<file path="src/rtl/mem_arbiter.sv">
// mem_arbiter: shares a single-port RAM between the CPU memory port and the
// program-loader/debug port. One access at a time runs through the FSM
// IDLE -> ACCESS -> [WAIT] -> DONE -> IDLE. The CPU normally wins, but a
// starvation counter hands the RAM to the loader after STARVE_MAX consecutive
// CPU grants taken while the loader was waiting.
module mem_arbiter #(
  parameter int ADDR_W     = 9,
  parameter int DATA_W     = 32,
  parameter int RD_WAIT    = 1,
  parameter int STARVE_MAX = 4
) (
  input  logic              clk,
  input  logic              clr,
  input  logic              cpu_req,
  input  logic              cpu_we,
  input  logic [ADDR_W-1:0] cpu_addr,
  input  logic [DATA_W-1:0] cpu_wdata,
  output logic [DATA_W-1:0] cpu_rdata,
  output logic              cpu_ack,
  input  logic              ld_req,
  input  logic              ld_we,
  input  logic [ADDR_W-1:0] ld_addr,
  input  logic [DATA_W-1:0] ld_wdata,
  output logic [DATA_W-1:0] ld_rdata,
  output logic              ld_ack,
  output logic [ADDR_W-1:0] ram_addr,
  output logic [DATA_W-1:0] ram_wdata,
  output logic              ram_we,
  output logic              ram_re,
  input  logic [DATA_W-1:0] ram_rdata,
  output logic              busy
);

  typedef enum logic [1:0] {
    IDLE   = 2'd0,
    ACCESS = 2'd1,
    WAIT   = 2'd2,
    DONE   = 2'd3
  } state_t;

  localparam logic [3:0] STARVE_LIM = 4'(STARVE_MAX);
  localparam logic [2:0] WAIT_LAST  = 3'(RD_WAIT - 1);

  state_t            state_q;
  logic              owner_q;
  logic [3:0]        starve_q;
  logic [2:0]        wait_cnt_q;
  logic [ADDR_W-1:0] ram_addr_q;
  logic [DATA_W-1:0] ram_wdata_q;
  logic              ram_we_q;
  logic              ram_re_q;
  logic [DATA_W-1:0] cpu_rdata_q;
  logic [DATA_W-1:0] ld_rdata_q;
  logic              cpu_ack_q;
  logic              ld_ack_q;
  logic              busy_q;
  logic              cpu_win;
  logic [3:0]        starve_inc;

  // CPU wins the arbitration unless the loader has been passed over too often.
  assign cpu_win    = cpu_req && !(ld_req && (starve_q == STARVE_LIM));
  assign starve_inc = (starve_q == STARVE_LIM) ? starve_q : starve_q + 4'd1;

  // Access sequencer: grant, RAM strobe, read wait states and ack pulse.
  always_ff @(posedge clk or negedge clr) begin
    if (!clr) begin
      state_q     <= IDLE;
      owner_q     <= 1'b0;
      starve_q    <= '0;
      wait_cnt_q  <= '0;
      ram_addr_q  <= '0;
      ram_wdata_q <= '0;
      ram_we_q    <= 1'b0;
      ram_re_q    <= 1'b0;
      cpu_rdata_q <= '0;
      ld_rdata_q  <= '0;
      cpu_ack_q   <= 1'b0;
      ld_ack_q    <= 1'b0;
      busy_q      <= 1'b0;
    end else begin
      case (state_q)
        IDLE: begin
          if (cpu_req || ld_req) begin
            state_q <= ACCESS;
            busy_q  <= 1'b1;
            if (cpu_win) begin
              owner_q     <= 1'b0;
              ram_addr_q  <= cpu_addr;
              ram_wdata_q <= cpu_wdata;
              ram_we_q    <= cpu_we;
              ram_re_q    <= !cpu_we;
              starve_q    <= ld_req ? starve_inc : 4'd0;
            end else begin
              owner_q     <= 1'b1;
              ram_addr_q  <= ld_addr;
              ram_wdata_q <= ld_wdata;
              ram_we_q    <= ld_we;
              ram_re_q    <= !ld_we;
              starve_q    <= 4'd0;
            end
          end
        end
        ACCESS: begin
          if (ram_we_q) begin
            ram_we_q    <= 1'b0;
            ram_addr_q  <= '0;
            ram_wdata_q <= '0;
            cpu_ack_q   <= !owner_q;
            ld_ack_q    <= owner_q;
            state_q     <= DONE;
          end else if (RD_WAIT == 0) begin
            if (owner_q) ld_rdata_q <= ram_rdata;
            else         cpu_rdata_q <= ram_rdata;
            ram_re_q    <= 1'b0;
            ram_addr_q  <= '0;
            ram_wdata_q <= '0;
            cpu_ack_q   <= !owner_q;
            ld_ack_q    <= owner_q;
            state_q     <= DONE;
          end else begin
            wait_cnt_q <= WAIT_LAST;
            state_q    <= WAIT;
          end
        end
        WAIT: begin
          if (wait_cnt_q == 3'd0) begin
            if (owner_q) ld_rdata_q <= ram_rdata;
            else         cpu_rdata_q <= ram_rdata;
            ram_re_q    <= 1'b0;
            ram_addr_q  <= '0;
            ram_wdata_q <= '0;
            cpu_ack_q   <= !owner_q;
            ld_ack_q    <= owner_q;
            state_q     <= DONE;
          end else begin
            wait_cnt_q <= wait_cnt_q - 3'd1;
          end
        end
        DONE: begin
          cpu_ack_q <= 1'b0;
          ld_ack_q  <= 1'b0;
          busy_q    <= 1'b0;
          state_q   <= IDLE;
        end
        default: state_q <= IDLE;
      endcase
    end
  end

  assign cpu_rdata = cpu_rdata_q;
  assign ld_rdata  = ld_rdata_q;
  assign cpu_ack   = cpu_ack_q;
  assign ld_ack    = ld_ack_q;
  assign ram_addr  = ram_addr_q;
  assign ram_wdata = ram_wdata_q;
  assign ram_we    = ram_we_q;
  assign ram_re    = ram_re_q;
  assign busy      = busy_q;

endmodule

</file>
<file path="config.mk">
export PLATFORM = asap7
export DESIGN_NAME = mem_arbiter
export DESIGN_NICKNAME = d
export VERILOG_FILES = /design/src/rtl/mem_arbiter.sv
export SDC_FILE = /design/constraint.sdc
export NUM_CORES = 1
export LEC_CHECK = 0
export ABC_AREA = 1
export BUFFER_PORTS_ARGS = -buffer_cell BUFx2_ASAP7_75t_R
export CORE_ASPECT_RATIO = 0.6
export CORE_MARGIN = 1.2
export CORE_UTILIZATION = 35
export CORNER = WC
export DETAILED_ROUTE_END_ITERATION = 8
export PLACE_DENSITY = 0.59
export SLEW_MARGIN = 20
export SYNTH_ARGS = -nofsm -noshare
export SYNTH_HDL_FRONTEND = slang
export SYNTH_SLANG_ARGS = --single-unit
export TNS_END_PERCENT = 50
</file>
<file path="constraint.sdc">
# times in ps, capacitances in fF
create_clock -name clk -period 450 [get_ports clk]
set_clock_uncertainty 15 [all_clocks]
set_input_delay 112.5 -clock clk [delete_from_list [all_inputs] [get_ports clk]]
set_output_delay 112.5 -clock clk [all_outputs]
set_load 1 [all_outputs]
</file>
==> flow_summary.yaml, run 1 <==
synthesis:
  syn_avg_cell_area_um2: 0.145
  ys_warn_count: 1
  synth_async_sr_flop_share_pct: 100
  netlist_top_cells_count: "NAND2x1_ASAP7_75t_R (139), OAI21x1_ASAP7_75t_R (136), DFFASRHQNx1_ASAP7_75t_R (120)"
  syn_area_um2: 102
  synthDistinctLibCells: 23
  post-synth-top-area-fraction_pct: 44.8
  synth_most_common_cell: "NAND2x1_ASAP7_75t_R"
  synth.area.top_cells: "DFFASRHQNx1_ASAP7_75t_R (45%), OAI21x1_ASAP7_75t_R (16%), NAND2x1_ASAP7_75t_R (12%), NAND2x2_ASAP7_75t_R (9.2%), INVx1_ASAP7_75t_R (5.1%)"
  synth_seq_cells: 120
  post-synth-top-area-cell: "DFFASRHQNx1_ASAP7_75t_R"
  dominantRegCellSynth: "DFFASRHQNx1_ASAP7_75t_R"
  post_synth_inst_count: 702
  ys_seq_area_share_pct: 44.8
critical_path:
  slowest_stage: "DFFASRHQNx1_ASAP7_75t_R"
  cp_max_fo: 13
  timing.setup.critical_path_class: "reg2reg"
  slowest_delay_ps: 130
  endpoint_kind: "register"
  cell_by_cell_listing_of_the_critical_path: "INVx5, NOR2x2, AND3x4, NAND2x2, BUFx5, NAND2x2, NAND2x2"
  required_time_at_the_worst_slack_endpoint_ps: 510
  cp_common_cell: "NAND2x2_ASAP7_75t_R"
  critical_path_arrival_ps: 487
  worst_setup_path_start_kind: "register"
clock_network:
  cts_setup_buffers: 0
  clk_latency_ps: 113
  clkSlewWorstSetupHoldPaths_ps: 18
  cts_tree: "built"
  cts.htree.levels: 4
  cts_root_buffer: "BUFx8_ASAP7_75t_R"
  cts_hold_buf: 0
  cts-root-to-sink-buffers: 2
  cts-resized-gates: 0
  cts_inserted_buffers: 17
  tritoncts_num_sinks: 120
power:
  intPower_mw: 0.978
  switching_power_mw: 0.624
  sw_frac_of_total_pct: 38.9
  vdd.ir_drop.worst_uv: 5670
  clock_power_share_pct: 23.3
  powerDensity_nw_per_um2: 12100
  design_power_total_mw: 1.60
  power.leakage_nw: 1300
  seq_power_share_pct: 28.3
  share_comb_of_total_power_pct: 48.5
layout:
  num_antenna_cells: 0
  final_cell_count_no_fill: 1178
  layout.filler_cells: 1540
  areaGrowthSynthToFinish_pct: 30.6
  multi_input_logic_area_um2: 45.9
  design.final.nets: 1190
  final_layout_size_suffix_gt1_share_pct: 34.9
  area.sequential_um2: 45.5
timing:
  final.setup.tns_ps: 0
  achievable-frequency_mhz: 2340
  fin_worst_hold_slack_ps: 6.75
  timing.final.setup_violations: 0
  finalMaxSlewViolations: 0
  worst_slew_pin_slew_ps: 133
  relative_max_transition_margin_pct: 58.5
  rsz0062_at_grt: "no"
  final_critical_path_setup_slack_ps: 23.0
  final.period_utilization_pct: 94.9
  finalHoldViolations: 0
  period_needed_ps: 427
placement:
  finalWeightedCongestion: 0.547
  place_ws_ps: 13.6
  port-buffer-count: 229
  dpl.hpwl_um: 1830
  post-place-cells: 1147
route:
  detailroute.via_count: 7091
  routed_via_density: 6.02
  routedWlPerCell_um: 2.00
  ant_nets: 0
  initial_drt_markers: 137
  postRouteWirelength_um: 2360
  drt_pre_antenna_iters: 3
  drc_errors: 0
die:
  die_width_um: 24.4
  dieArea_um2: 381
  initial_utilization_pct: 35.8
  number_of_cell_rows: 48
  die_h_um: 15.6
  io_pins: 230
  core_area_um2: 284
status:
  result_of_the_run: "complete, no violations"
job:
  timing.max_cap.violations: 0
grt:
  globalRouteOverflowTotal: 0
  grt_pass1_wl_um: 3680
  first_global_vias: 6855
  grt.total_usage_pct: 7.77
  maximum_number_of_pins_on_one_net_before_global_route_repair: 42
worst_hold_path:
  min-delay-path-class: "in2async"
==> final cells by class <==
class	instances	share of cell area [%]
inverter	123	4.15
tap	96	2.11
clock buffer	27	5.23
multi-input combinational	423	34.6
clock inverter	4	0.253
tie	120	3.95
sequential	120	34.3
timing repair buffer	265	15.5
==> state kept, by name, summed over array words and instances (netlist names), 2 cells and up <==
register and count:
cpu_rdata 32, ld_rdata 32, ram_addr 9, ram_wdata 32, starve_q 4, state_q 2
wait_cnt_q 3
==> layer usage <==
| metal | vias up | global-route usage (%) | routed length, um |
|---|---|---|---|
| M5 | 0 | 3.35 | 165 |
| M1 | 2731 | - | - |
| M7 | - | 0 | 0 |
| M2 | 3819 | 18.6 | 995 |
| M4 | 165 | 3.47 | 211 |
| M3 | 376 | 13.2 | 987 |
| M6 | 0 | 0 | 0 |
==> power by group through the flow <==
stage	sequential, mW	clock [mW]	combinational [mW]
final	0.453	0.373	0.777
after global routing	0.459	0.388	0.829
after CTS	0.454	0.378	0.790
after detailed placement	0.458	0	0.788
after global placement	0.457	0	0.785
after floorplan	0.457	0	0.594
==> logic make-up (layout without fill, tap and decap cells) <==
family,Yosys count,in the layout,synth area share [%]
and+or+nand+nor,272,272,27.9
buffers and inverters,158,419,10.1
AOI/OAI and AO/OA,151,151,17.3
DFF,120,120,44.8
other,1,120,0.0430
==> critical path: cells and delay by family, from the launching register on <==
family | cells | cell delay [ps]
buf+inv | 2 | 95
flops | 1 | 130
simple gates | 5 | 138
==> stage by stage <==
step | cell area [um^2] | utilization, %
2_1_floorplan | 107 | -
3_3_place_gp | 125 | 44.2
3_5_place_dp | 125 | 44.2
4_1_cts | 133 | 46.7
5_1_grt | 133 | 46.7
6_report | 133 | 46.7
==> final timing paths <==
| path | slack, ps | end | startpoint | depth (start not counted) |
|---|---|---|---|---|
| hold reg to reg | 69 | busy | busy | 1 |
| setup reg to reg | 23 | ld_rdata[24] | state_q[0] | 7 |
| min in group clk | 16 | ram_addr[5] | cpu_addr[5] | 3 |
| setup / recovery | 23 | ld_rdata[24] | state_q[0] | 7 |
| hold / removal | 7 | ram_wdata[7] | clr | 1 |
| max in group asynchronous | 283 | cpu_rdata[10] | clr | 2 |
==> cells in the final DEF, fill, tap and decap left out, drive strengths merged <==
cell         n
AND2         6
AND3         2
AO21         5
AOI21        8
AOI211       1
AOI22        1
BUF        292
DFFASRHQN  120
INV        127
NAND2      203
NAND3        3
NOR2        57
OAI21      136
OR2          1
TIEHI      120
Power figures use the tool's default switching activity.
==> run 2: changes to the inputs <==
--- a/config.mk
+++ b/config.mk
@@ -12,6 +12,7 @@
 export CORE_UTILIZATION = 35
 export CORNER = WC
 export DETAILED_ROUTE_END_ITERATION = 8
+export GPL_TIMING_DRIVEN = 0
 export PLACE_DENSITY = 0.59
 export SLEW_MARGIN = 20
 export SYNTH_ARGS = -nofsm -noshare
==> run 2 against run 1 <==
Maximum frequency down 0.56%. Sequential power about the same. Sequential share of layout area down 0.52 points. Worst setup slack worse by 2.4 ps. Critical path type unchanged. Final cell count up 0.17%. Largest power group unchanged. Via count down 0.27%. Highest routed layer unchanged. Largest cell class unchanged. Global-route usage down 0.061 points. Die area unchanged. Count of clock-buffer cells in the layout up 1. Combinational power up 2.8%. Utilization up 0.72 points.
==> flow_summary.yaml, run 2 (same netlist as run 1, synthesis figures left out) <==
clock_network:
  cts_hold_buf: 1
  cts-resized-gates: 0
  cts.htree.levels: 4
  cts_inserted_buffers: 17
  cts-root-to-sink-buffers: 2
  clkSlewWorstSetupHoldPaths_ps: 18
  cts_setup_buffers: 0
  clk_latency_ps: 112
  tritoncts_num_sinks: 120
  cts_tree: "built"
  cts_root_buffer: "BUFx8_ASAP7_75t_R"
die:
  die_h_um: 15.6
  number_of_cell_rows: 48
  initial_utilization_pct: 35.8
  die_width_um: 24.4
  core_area_um2: 284
  dieArea_um2: 381
  io_pins: 230
timing:
  final.period_utilization_pct: 95.4
  final.setup.tns_ps: 0
  finalMaxSlewViolations: 0
  rsz0062_at_grt: "no"
  timing.final.setup_violations: 0
  period_needed_ps: 429
  relative_max_transition_margin_pct: 59.9
  achievable-frequency_mhz: 2330
  worst_slew_pin_slew_ps: 128
  finalHoldViolations: 0
critical_path:
  worst-path-buf-inv: 2
  cell_by_cell_listing_of_the_critical_path: "INVx5, NOR2x2, AND3x4, NAND2x2, BUFx12f, NAND2x2, NAND2x2"
  worst_setup_path_start_kind: "register"
  critical_path.startpoint: "state_q[0]"
  required_time_at_the_worst_slack_endpoint_ps: 512
  endpoint_kind: "register"
  worst_r2r_path_depth: 7
  critical_path_arrival_ps: 491
  critical_path_depth: 7
  cp_max_fo: 10
  timing.setup.critical_path_class: "reg2reg"
  cp_common_cell: "NAND2x2_ASAP7_75t_R"
  slowest_delay_ps: 137
  crit-reg2reg-launch: "state_q[0]"
  worst_path_dominant_cell_family: "simple AND/OR/NAND/NOR gates"
  slowest_stage: "DFFASRHQNx1_ASAP7_75t_R"
route:
  drc_errors: 0
  postRouteWirelength_um: 2330
  initial_drt_markers: 117
  routed_via_density: 5.99
  ant_nets: 0
  detailroute.via_count: 7072
  drt_pre_antenna_iters: 3
  routedWlPerCell_um: 1.97
placement:
  port-buffer-count: 229
  finalWeightedCongestion: 0.537
  dpl.hpwl_um: 1860
  post-place-cells: 1148
layout:
  final_cell_count_no_fill: 1180
  num_antenna_cells: 0
  areaGrowthSynthToFinish_pct: 32.6
  design.final.nets: 1192
  commonest_non_fill_non_tap_cell_in_the_layout: "BUFx2_ASAP7_75t_R"
  final_layout_size_suffix_gt1_share_pct: 35.1
  layout_common_cells: "BUFx2_ASAP7_75t_R (230), NAND2x1_ASAP7_75t_R (139), OAI21x1_ASAP7_75t_R (136)"
power:
  vdd.ir_drop.worst_uv: 5440
  powerDensity_nw_per_um2: 12200
  seq_power_share_pct: 27.8
  switching_power_mw: 0.626
  clock_power_share_pct: 23.5
  sw_frac_of_total_pct: 38.2
  share_comb_of_total_power_pct: 48.7
  power.leakage_nw: 1360
  intPower_mw: 1.01
grt:
  maximum_number_of_pins_on_one_net_before_global_route_repair: 48
  first_global_vias: 6822
  grt.total_usage_pct: 7.71
  global_route.usage.m2_pct: 18.1
  grt_pass1_wl_um: 3630
  gr-max-usage-layer: "M2"
  grt_use_m4_pct: 3.64
  global_route.usage.m3_pct: 12.9
  globalRouteOverflowTotal: 0
status:
  result_of_the_run: "complete, no violations"
job:
  timing.max_cap.violations: 0
worst_hold_path:
  min-delay-path-class: "in2async"
-- run 2: cell types whose count changed in the layout (fill, tap and decap cells not counted), moves of 3 or more --
cell / delta
BUFx10_ASAP7_75t_R: +3
BUFx6f_ASAP7_75t_R: -3
BUFx12f_ASAP7_75t_R: +6
BUFx2_ASAP7_75t_R: -13
BUFx3_ASAP7_75t_R: +11
BUFx5_ASAP7_75t_R: -6
BUFx4f_ASAP7_75t_R: +3
-- run 2: area by class of cell --
type                    count  area [um^2]
plain buffers              35         4.72
clock buffers              28         7.30
clock inverters             3        0.233
fillers                  1541          149
inverters                 123         5.50
multi-input cells         423         45.9
flip-flops and latches    120         45.5
well taps                  96         2.80
tie cells                 120         5.25
repair buffers            232         17.6
-- run 2: metrics by stage --
stage          cell area [um^2]  setup slack [ps]  hold slack, ps  power, mW  util, %
2_1_floorplan               107              50.8            65.3       1.05        -
3_3_place_gp                126             -81.5            69.0       1.27     44.5
3_5_place_dp                127              24.5            69.1       1.27     44.8
4_1_cts                     135              19.2            9.26       1.66     47.4
5_1_grt                     135              5.60            5.16       1.72     47.4
6_report                    135              20.6            10.7       1.64     47.4
-- run 2: worst paths after layout --
check,slack (ps),end
hold / removal,11,ram_wdata[7]
min in group clk,16,ram_addr[2]
max in group asynchronous,279,cpu_rdata[12]
setup reg to reg,21,ld_rdata[4]
hold reg to reg,68,busy
setup / recovery,21,ld_rdata[4]
-- run 2: routing by layer --
| metal | share of wire [%] | routed length, um | vias up |
|---|---|---|---|
| M1 | - | - | 2735 |
| M3 | 41 | 947 | 405 |
| M4 | 10 | 238 | 181 |
| M2 | 41 | 964 | 3751 |
| M5 | 7.6 | 178 | 0 |
| M7 | 0 | 0 | - |
| M6 | 0 | 0 | 0 |
-- run 2: power by group through the flow --
stage | clock [mW] | sequential (mW) | combinational, mW
after CTS | 0.391 | 0.457 | 0.814
after floorplan | 0 | 0.457 | 0.594
after detailed placement | 0 | 0.461 | 0.811
final | 0.386 | 0.456 | 0.799
after global placement | 0 | 0.461 | 0.806
after global routing | 0.402 | 0.462 | 0.852
==> run 3: changes to the inputs <==
--- a/config.mk
+++ b/config.mk
@@ -8,7 +8,7 @@
 export ABC_AREA = 1
 export BUFFER_PORTS_ARGS = -buffer_cell BUFx2_ASAP7_75t_R
 export CORE_ASPECT_RATIO = 0.6
-export CORE_MARGIN = 1.2
+export CORE_MARGIN = 1
 export CORE_UTILIZATION = 35
 export CORNER = WC
 export DETAILED_ROUTE_END_ITERATION = 8
==> constraint.sdc (replaced) <==
# times in ps, capacitances in fF
create_clock -name clk -period 450 [get_ports clk]
set_clock_uncertainty 15 [all_clocks]
set_input_delay 45 -clock clk [delete_from_list [all_inputs] [get_ports clk]]
set_output_delay 45 -clock clk [all_outputs]
set_load 1 [all_outputs]
==> run 3 against run 2 <==
Non-clock buffer count up 277. Register-to-register slack worse by 3 ps. Routed wire length up 7.7%. Global-route usage up 0.76 points. Final cell count up 23%. Critical path type unchanged. Critical endpoint is now ram_wdata[27].
==> flow_summary.yaml, run 3 (same netlist as run 1, synthesis figures left out) <==
critical_path:
  required_time_at_the_worst_slack_endpoint_ps: 510
  worst_setup_path_start_kind: "register"
  endpoint_kind: "register"
  critical_path_arrival_ps: 492
  timing.setup.critical_path_class: "reg2reg"
  cp_max_fo: 10
grt:
  grt_pass1_wl_um: 3920
  first_global_vias: 8067
  maximum_number_of_pins_on_one_net_before_global_route_repair: 42
  grt.total_usage_pct: 8.47
  globalRouteOverflowTotal: 0
layout:
  final_layout_size_suffix_gt1_share_pct: 48.2
  design.final.nets: 1469
  layout_common_cells: "BUFx2_ASAP7_75t_R (510), NAND2x1_ASAP7_75t_R (139), OAI21x1_ASAP7_75t_R (136)"
  num_antenna_cells: 0
  commonest_non_fill_non_tap_cell_in_the_layout: "BUFx2_ASAP7_75t_R"
  areaGrowthSynthToFinish_pct: 51.9
  postLayoutCoreUtil_pct: 54.3
job:
  timing.max_cap.violations: 0
clock_network:
  cts_setup_buffers: 0
  cts.htree.levels: 4
  cts_tree: "built"
  tritoncts_num_sinks: 120
  cts_root_buffer: "BUFx8_ASAP7_75t_R"
  cts_inserted_buffers: 17
  clk_latency_ps: 111
  cts-root-to-sink-buffers: 2
  clkSlewWorstSetupHoldPaths_ps: 18
timing:
  relative_max_transition_margin_pct: 57.7
  timing.final.setup_violations: 0
  worst_slew_pin_slew_ps: 135
  finalMaxSlewViolations: 0
  fin_worst_hold_slack_ps: 2.12
  period_needed_ps: 432
  finalHoldViolations: 0
  final_critical_path_setup_slack_ps: 18.0
  rsz0062_at_grt: "no"
  achievable-frequency_mhz: 2310
  final.period_utilization_pct: 96.0
die:
  io_pins: 230
  dieArea_um2: 365
  number_of_cell_rows: 48
  initial_utilization_pct: 35.8
  die_width_um: 24.0
  core_area_um2: 284
  die_h_um: 15.2
power:
  seq_power_share_pct: 27.4
  powerDensity_nw_per_um2: 10800
  vdd.ir_drop.worst_uv: 5580
  switching_power_mw: 0.636
  intPower_mw: 1.02
  sw_frac_of_total_pct: 38.3
  power.leakage_nw: 1620
  clock_power_share_pct: 21.5
  share_comb_of_total_power_pct: 51.0
route:
  routedWlPerCell_um: 1.72
  initial_drt_markers: 73
  ant_nets: 0
  m4_length_um: 202
  drc_errors: 0
  m3RoutedLength_um: 1150
  routed_via_density: 5.71
  m2Wirelength_um: 1020
  postRouteWirelength_um: 2510
  drt_pre_antenna_iters: 4
  detailroute.via_count: 8305
placement:
  finalWeightedCongestion: 0.537
  port-buffer-count: 229
  place_ws_ps: 25.0
  dpl.hpwl_um: 1800
status:
  result_of_the_run: "complete, no violations"
worst_hold_path:
  min-delay-path-class: "in2reg"
[run 3: cell types whose count changed in the layout (fill, tap and decap cells not counted), sizes merged]
cell,previous run,this run
INV,126,124
BUF,295,572
[run 3: worst max-delay path, stage by stage (launching register included)]
cell and delay, ps:
DFFASRHQNx1_ASAP7_75t_R 134, AND2x4_ASAP7_75t_R 61, AND2x4_ASAP7_75t_R 38, BUFx12f_ASAP7_75t_R 32
BUFx6f_ASAP7_75t_R 41, OAI21x1_ASAP7_75t_R 21, BUFx2_ASAP7_75t_R 32, OAI21x1_ASAP7_75t_R 17
[run 3: worst paths after layout]
path / from / endpoint / slack [ps] / cells past startpoint
min: cpu_addr[6] / ram_addr[6] / 2 / 5
max in group asynchronous: clr / cpu_rdata[10] / 296 / 6
min in group asynchronous: clr / ram_wdata[1] / 17 / 5
min reg2reg: busy / busy / 69 / 1
max reg2reg: state_q[0] / ram_wdata[27] / 18 / 7
max: state_q[0] / ram_wdata[27] / 18 / 7
[run 3: cell type report]
class / instances / area [um^2]
tap: 96 / 2.80
buffer: 35 / 4.72
multi-input combinational: 423 / 45.9
timing repair buffer: 509 / 37.9
tie: 120 / 5.25
clock inverter: 1 / 0.0729
clock buffer: 28 / 6.81
fill: 1481 / 130
sequential: 120 / 45.5
inverter: 123 / 5.50
[run 3: through the flow]
stage                     instance area (um^2)  setup TNS (ps)  power [mW]  instances
after global routing                       154               0        1.73       1455
final                                      154               0        1.66       1455
after floorplan                            107               0        1.05        821
after CTS                                  151               0        1.67       1414
after global placement                     126            -628        1.26       1146
after detailed placement                   127               0        1.27       1148
[run 3: power groups by stage]
stage	sequential [mW]	combinational [mW]	clock, mW
detailed placement	0.461	0.810	0
floorplan	0.457	0.594	0
finish	0.456	0.848	0.357
CTS	0.456	0.850	0.363
global route	0.461	0.898	0.372
global placement	0.461	0.804	0
[run 3: layer usage]
layer / global-route usage (%) / part of all wire [%]
M3: 16.0 / 46
M5: 3.10 / 5.5
M4: 3.27 / 8.1
M2: 19.2 / 41
M7: 0 / 0
M6: 0 / 0
[run 3: what timing repair did]
| action | in CTS | in global routing |
|---|---|---|
| setup endpoints to repair | 0 | 0 |
| hold endpoints to repair | 188 | 21 |
| hold buffers | 237 | 41 |
